### config.mk
export PLATFORM = asap7
export DESIGN_NAME = adc_capture
export DESIGN_NICKNAME = d
export VERILOG_FILES = /design/src/rtl/adc_cap_pkg.sv /design/src/rtl/adc_cap_ram.sv /design/src/rtl/adc_capture.sv
export SDC_FILE = /design/constraint.sdc
export NUM_CORES = 2
export LEC_CHECK = 0
export ABC_AREA = 1
export BUFFER_PORTS_ARGS = -buffer_cell BUFx2_ASAP7_75t_R
export CORE_UTILIZATION = 35
export CORNER = WC
export CTS_BUF_LIST = BUFx4_ASAP7_75t_R BUFx8_ASAP7_75t_R
export DETAILED_ROUTE_END_ITERATION = 6
export GPL_TIMING_DRIVEN = 0
export PLACE_DENSITY_LB_ADDON = 0.2
export SYNTH_ARGS = -nofsm -noshare
export SYNTH_HDL_FRONTEND = slang
export SYNTH_SLANG_ARGS = --single-unit
### constraint.sdc
# times in ps, capacitances in fF
create_clock -name clk -period 701 [get_ports clk]
set_input_delay 105.15 -clock clk [delete_from_list [all_inputs] [get_ports clk]]
set_output_delay 105.15 -clock clk [all_outputs]
set_load 2 [all_outputs]
### src/rtl/adc_cap_pkg.sv
// adc_cap_pkg: shared constants and state encoding for the ADC capture stage.
`default_nettype none

package adc_cap_pkg;

  localparam int DATA_W_DEF = 8;
  localparam int DEPTH_DEF  = 256;
  localparam int ADDR_W_DEF = 8;
  localparam int DIV_W_DEF  = 8;

  typedef enum logic [1:0] {
    IDLE      = 2'd0,
    WAIT_TRIG = 2'd1,
    CAPTURE   = 2'd2,
    READOUT   = 2'd3
  } cap_state_t;

endpackage

`default_nettype wire

### src/rtl/adc_cap_ram.sv
// adc_cap_ram: simple dual-port frame buffer, one write port, one registered read port.
`default_nettype none

module adc_cap_ram
  import adc_cap_pkg::*;
#(
  parameter int DATA_W = DATA_W_DEF,
  parameter int DEPTH  = DEPTH_DEF,
  parameter int ADDR_W = ADDR_W_DEF
) (
  input  logic              clk,
  input  logic              we,
  input  logic [ADDR_W-1:0] waddr,
  input  logic [DATA_W-1:0] wdata,
  input  logic              re,
  input  logic [ADDR_W-1:0] raddr,
  output logic [DATA_W-1:0] rdata
);

  logic [DATA_W-1:0] mem [DEPTH];

  always_ff @(posedge clk) begin
    if (we) mem[waddr] <= wdata;
    if (re) rdata <= mem[raddr];
  end

endmodule

`default_nettype wire

### src/rtl/adc_capture.sv
// adc_capture: decimated, triggered single-frame ADC capture with valid/ready readout
// and per-frame min/max statistics.
`default_nettype none

module adc_capture
  import adc_cap_pkg::*;
#(
  parameter int DATA_W = DATA_W_DEF,
  parameter int DEPTH  = DEPTH_DEF,
  parameter int ADDR_W = ADDR_W_DEF,
  parameter int DIV_W  = DIV_W_DEF
) (
  input  logic              clk,
  input  logic              rst_n,
  input  logic [DATA_W-1:0] ad_in,
  input  logic              arm,
  input  logic              force_trig,
  input  logic [DATA_W-1:0] trig_level,
  input  logic              trig_edge,
  input  logic [DIV_W-1:0]  div,
  output logic              busy,
  output logic              done,
  output logic              rd_valid,
  input  logic              rd_ready,
  output logic [DATA_W-1:0] rd_data,
  output logic              rd_last,
  output logic [DATA_W-1:0] pk_max,
  output logic [DATA_W-1:0] pk_min
);

  localparam logic [ADDR_W-1:0] LAST_WADDR = ADDR_W'(DEPTH - 1);
  localparam logic [ADDR_W:0]   LAST_RADDR = (ADDR_W + 1)'(DEPTH - 1);
  localparam logic [ADDR_W:0]   N_WORDS    = (ADDR_W + 1)'(DEPTH);

  cap_state_t state, state_nx;

  logic [DATA_W-1:0] s_cur, s_prev;
  logic              have_prev;
  logic [DIV_W-1:0]  div_q, div_cnt;
  logic              strobe, arm_ok, crossing, trig;

  logic [ADDR_W-1:0] wptr, waddr;
  logic              we;

  logic [ADDR_W:0]   raddr_cnt;
  logic              re, rd_rem;
  logic [DATA_W-1:0] ram_q;
  logic              pend, pend_last;
  logic              sk_v, sk_last;
  logic [DATA_W-1:0] sk_data;
  logic              out_free, hs, last_hs;

  assign busy     = (state != IDLE);
  assign arm_ok   = (state == IDLE) && arm;
  assign strobe   = (div_cnt == div_q);
  assign crossing = trig_edge ? ((s_prev > trig_level) && (s_cur <= trig_level))
                              : ((s_prev < trig_level) && (s_cur >= trig_level));
  assign trig     = (state == WAIT_TRIG) && (force_trig || (strobe && have_prev && crossing));

  assign hs       = rd_valid && rd_ready;
  assign last_hs  = hs && rd_last;
  assign out_free = !rd_valid || rd_ready;
  assign rd_rem   = (state == READOUT) && (raddr_cnt != N_WORDS);
  // A read is issued only when its data is guaranteed a home (output or skid) next cycle.
  assign re       = rd_rem && (out_free || (!sk_v && !pend));

  always_comb begin
    state_nx = state;
    we       = 1'b0;
    waddr    = wptr;
    case (state)
      IDLE:      if (arm) state_nx = WAIT_TRIG;
      WAIT_TRIG: if (trig) begin
        we       = 1'b1;
        waddr    = '0;
        state_nx = CAPTURE;
      end
      CAPTURE:   if (strobe) begin
        we = 1'b1;
        if (wptr == LAST_WADDR) state_nx = READOUT;
      end
      READOUT:   if (last_hs) state_nx = IDLE;
      default:   state_nx = IDLE;
    endcase
  end

  always_ff @(posedge clk or negedge rst_n) begin
    if (!rst_n) state <= IDLE;
    else        state <= state_nx;
  end

  // Input register, decimation strobe and previous-strobe sample.
  always_ff @(posedge clk or negedge rst_n) begin
    if (!rst_n) begin
      s_cur     <= '0;
      s_prev    <= '0;
      have_prev <= 1'b0;
      div_q     <= '0;
      div_cnt   <= '0;
    end else begin
      s_cur <= ad_in;
      if (arm_ok) begin
        div_q     <= div;
        div_cnt   <= '0;
        have_prev <= 1'b0;
      end else begin
        div_cnt <= strobe ? '0 : div_cnt + DIV_W'(1);
        if (strobe) begin
          s_prev    <= s_cur;
          have_prev <= 1'b1;
        end
      end
    end
  end

  always_ff @(posedge clk or negedge rst_n) begin
    if (!rst_n) begin
      wptr   <= '0;
      pk_max <= '0;
      pk_min <= '1;
    end else if (trig) begin
      wptr   <= ADDR_W'(1);
      pk_max <= s_cur;
      pk_min <= s_cur;
    end else if ((state == CAPTURE) && strobe) begin
      wptr <= wptr + ADDR_W'(1);
      if (s_cur > pk_max) pk_max <= s_cur;
      if (s_cur < pk_min) pk_min <= s_cur;
    end
  end

  adc_cap_ram #(
    .DATA_W (DATA_W),
    .DEPTH  (DEPTH),
    .ADDR_W (ADDR_W)
  ) u_ram (
    .clk   (clk),
    .we    (we),
    .waddr (waddr),
    .wdata (s_cur),
    .re    (re),
    .raddr (raddr_cnt[ADDR_W-1:0]),
    .rdata (ram_q)
  );

  // Readout: RAM output lands in the output register, or in the skid register when stalled.
  always_ff @(posedge clk or negedge rst_n) begin
    if (!rst_n) begin
      raddr_cnt <= '0;
      pend      <= 1'b0;
      pend_last <= 1'b0;
      sk_v      <= 1'b0;
      sk_data   <= '0;
      sk_last   <= 1'b0;
      rd_valid  <= 1'b0;
      rd_data   <= '0;
      rd_last   <= 1'b0;
      done      <= 1'b0;
    end else begin
      done <= last_hs;
      if (state != READOUT) raddr_cnt <= '0;
      else if (re)          raddr_cnt <= raddr_cnt + (ADDR_W + 1)'(1);
      pend <= re;
      if (re) pend_last <= (raddr_cnt == LAST_RADDR);

      if (out_free) begin
        if (sk_v) begin
          rd_valid <= 1'b1;
          rd_data  <= sk_data;
          rd_last  <= sk_last;
        end else if (pend) begin
          rd_valid <= 1'b1;
          rd_data  <= ram_q;
          rd_last  <= pend_last;
        end else begin
          rd_valid <= 1'b0;
          rd_last  <= 1'b0;
        end
      end

      if (pend && (!out_free || sk_v)) begin
        sk_v    <= 1'b1;
        sk_data <= ram_q;
        sk_last <= pend_last;
      end else if (out_free) begin
        sk_v <= 1'b0;
      end
    end
  end

endmodule

`default_nettype wire

==> impl_metrics.py <==
metrics = {
    "status": {
        "outcome": "complete, but fails checks",
        "violations": "slew limit, setup timing",
    },
    "yosys": {
        "synth.distinct_cells": 40,
        "synth_top_area_share": 0.3364,
        "ys_top_cells_by_count": "2641 x NAND2x1, 2637 x AO21x1, 2056 x DFFHQNx1",
        "yosys_warnings": 1,
        "syn_avg_cell_area_um2": 0.1264,
        "syn_area_um2": 1782,
        "synth_top_flop_cell": "DFFHQNx1",
        "synth_async_sr_flop_share": 0.04238,
        "ys_seq_elements": 2147,
        "synth_area_leaders": "DFFHQNx1 34%, NAND2x1 13%, AO21x1 13%, NAND3x1 12%, OAI21x1 8.7%",
        "ys_seq_area_frac": 0.3557,
        "synth_cells": 14100,
        "yosys.area.top_type": "DFFHQNx1",
        "yosysMostFrequentCell": "NAND2x1",
    },
    "layout": {
        "area_delta_synth_final_pct": 12.94,
        "fillers": 25000,
        "final_area_um2": 2013,
        "nNetsFinal": 15000,
        "stdcell_count": 15970,
        "n_antenna_cell": 0,
        "drive_above_1_share": 0.2181,
    },
    "clock_tree": {
        "cts.sinks": 2147,
        "clk_latency_ps": 214,
        "root_buffer": "BUFx8",
        "clock_path_buffers": 4,
        "cts_buffers": 299,
        "cts_tree": "done",
        "cts.clk_slew.worst_paths_ps": 24,
        "htree_levels": 5,
    },
    "sta": {
        "finalCritPeriodShare": 1.298,
        "hold_viol": 0,
        "tightest_slew_ps": 365.7,
        "maxSlewViolCount": 57,
        "period_needed_ps": 910.0,
        "clock.fmax_ghz": 1.099,
        "layout_setup_ws_ps": -209.0,
        "rsz0062_at_grt": "yes",
        "slew_headroom": -0.1428,
        "totalNegativeSetupSlack_ps": -173228,
        "fin_worst_skew_ps": 16.55,
        "report.final.setup_viol": 2076,
    },
    "worst_setup_path": {
        "r2r_setup_slack_ps": -209,
        "criticalPathCategory": "reg -> reg",
        "critPathBufInv": 4,
        "crit_path_start": "raddr_cnt[0]",
        "path_cells": "INVx2 > BUFx2 > BUFx3 > BUFx3 > AO21x1 > NAND2x1 > AOI221x1 > AOI221x1 > OAI21x1 > OAI21x1 > OAI21x1",
        "reg2reg_depth": 11,
        "crit_path_frequent_cell": "OAI21x1",
        "crit_family": "buffers and inverters",
        "worstSetupStartpointType": "flip-flop",
        "critical_path.max_stage_delay_ps": 121,
        "slowest_stage": "BUFx2",
        "cp_max_fo": 10,
        "crit_path_end_kind": "flip-flop",
        "reg2reg_to": "u_ram.rdata[5]",
        "arrival_ps": 1105,
        "cp.required_ps": 896,
        "rr_startpoint": "raddr_cnt[0]",
    },
    "floorplanning": {
        "die_h_um": 73.36,
        "die_w_um": 73.36,
        "io_pins": 58,
        "rows": 264,
        "core_area_um2": 5085,
        "die-area_um2": 5382,
        "initial_core_util": 0.3505,
    },
    "hold_path": {
        "hp-class": "in -> reg",
        "worstHoldEndpoint": "rd_last",
        "hold_depth": 6,
        "hold_start": "rd_ready",
    },
    "route": {
        "ant_nets": 0,
        "via_per_inst": 10.80,
        "firstDrtPassIters": 6,
        "wirelength_um": 118100,
        "drtIter0Drc": 4609,
        "drc_errors": 0,
        "wl_per_cell_um": 7.394,
        "vias": 172500,
    },
    "global_routing": {
        "overflow": 0,
        "grt_pass1_wl_um": 138200,
        "grt_max_degree": 44,
        "grt_pass1_vias": 120300,
        "grt_usage": 0.2484,
    },
    "placed_design": {
        "dp_hpwl_um": 80650,
        "dpl-instance-area_um2": 1838,
        "dp.cells": 15040,
        "place_congestion": 0.8063,
        "numPortBuffers": 56,
    },
    "power_and_ir_drop": {
        "vdd_drop_max_uv": 5467,
        "p_leak_nw": 27320,
        "power_mw": 10.67,
        "p_per_area_nw_per_um2": 5300,
    },
    "job": {
        "max-cap-violations": 0,
    },
}
[per-stage QoR]
step | utilization | setup WS (ps) | hold slack, ps
detailed placement | 0.3616 | -427.2 | 75.68
finish | 0.3959 | -209.0 | 23.65
floorplan | - | -51.45 | 62.31
global route | 0.3959 | -128.7 | 14.88
CTS | 0.3882 | -112.3 | 1.571
global placement | 0.3614 | -426.3 | 74.42
[per-layer routing]
| layer | up-vias | wire length [um] | part of all wire | global-route usage |
|---|---|---|---|---|
| M7 | - | 78 | 0.00066 | 0.0007843 |
| M1 | 48040 | - | - | - |
| M5 | 1231 | 13220 | 0.11 | 0.1579 |
| M6 | 62 | 1728 | 0.015 | 0.008799 |
| M3 | 23200 | 46160 | 0.39 | 0.4193 |
| M4 | 6920 | 26380 | 0.22 | 0.2292 |
| M2 | 93020 | 30550 | 0.26 | 0.4361 |
[how the worst max path moves through the flow]
| stage | end | slack (ps) | depth (start not counted) |
|---|---|---|---|
| after floorplan | u_ram.mem[224][7] | -51 | 17 |
| after global placement | u_ram.mem[108][6] | -426 | 17 |
| after detailed placement | u_ram.mem[108][6] | -427 | 17 |
| after CTS | u_ram.mem[238][1] | -112 | 18 |
| after global routing | u_ram.mem[205][5] | -129 | 19 |
| final | u_ram.rdata[5] | -209 | 11 |
[timing repair]
item,CTS,global route
pin swaps,53,97
hold buffers,83,0
cloned,24,29
hold endpoints to repair,72,0
resized for setup,1091,590
setup buffers,159,140
setup endpoints to repair,2080,2074
[registers in the layout, summed over array words and instances (netlist names), 2 cells and up]
name         cells
state            2
sk_data          8
rd_data          8
s_prev           8
div_cnt          8
raddr_cnt        9
u_ram.mem     2048
pk_max           8
s_cur            8
wptr             8
pk_min           8
u_ram.rdata      8
div_q            8
[area by class of cell]
type	instances	area [um2]	area share
flip-flops and latches	2147	634.0	0.3149
plain buffers	1336	144.0	0.07154
multi-input cells	9520	1026	0.5096
clock inverters	26	1.808	0.0008981
inverters	1092	48.43	0.02406
repair buffers	486	56.85	0.02824
well taps	794	23.15	0.01150
clock buffers	482	75.00	0.03725
tie cells	91	3.980	0.001977
[power by group]
part / internal [mW] / switching [mW] / total (mW)
clock network: 1.59 / 1.20 / 2.80
registers: 2.96 / 0.0504 / 3.02
logic: 1.36 / 3.48 / 4.85
total: 5.91 / 4.73 / 10.7
[layout by cell type (no fill, tap or decap), types with 178 or more instances in the layout]
master	n
AND2x2	317
BUFx3	315
NAND2x1	2501
INVx1	1070
DFFHQNx1	2056
BUFx12f	186
BUFx6f	218
AO21x1	2637
OAI21x1	1335
BUFx8	355
NAND3x1	1255
BUFx2	909
OA21x2	262
NOR2x1	343
BUFx4	178
[tightest hold or removal path, cell delays in order]
cell and delay (ps):
BUFx2 19, BUFx2 23, BUFx2 25, NOR2x1 19
AO21x1 30, OA22x2 36
[logic make-up after synthesis]
group,count (synthesis),share of synthesized area
adders and majority gates,5,0.0003681
xor gates and xnor gates,24,0.002159
buffers and inverters,2431,0.08333
other,1,0.00002454
DFF,2147,0.3557
AOI/OAI and AO/OA,4636,0.2637
and+or+nand+nor,4854,0.2947
No activity file was read; power rests on OpenSTA's default activity.
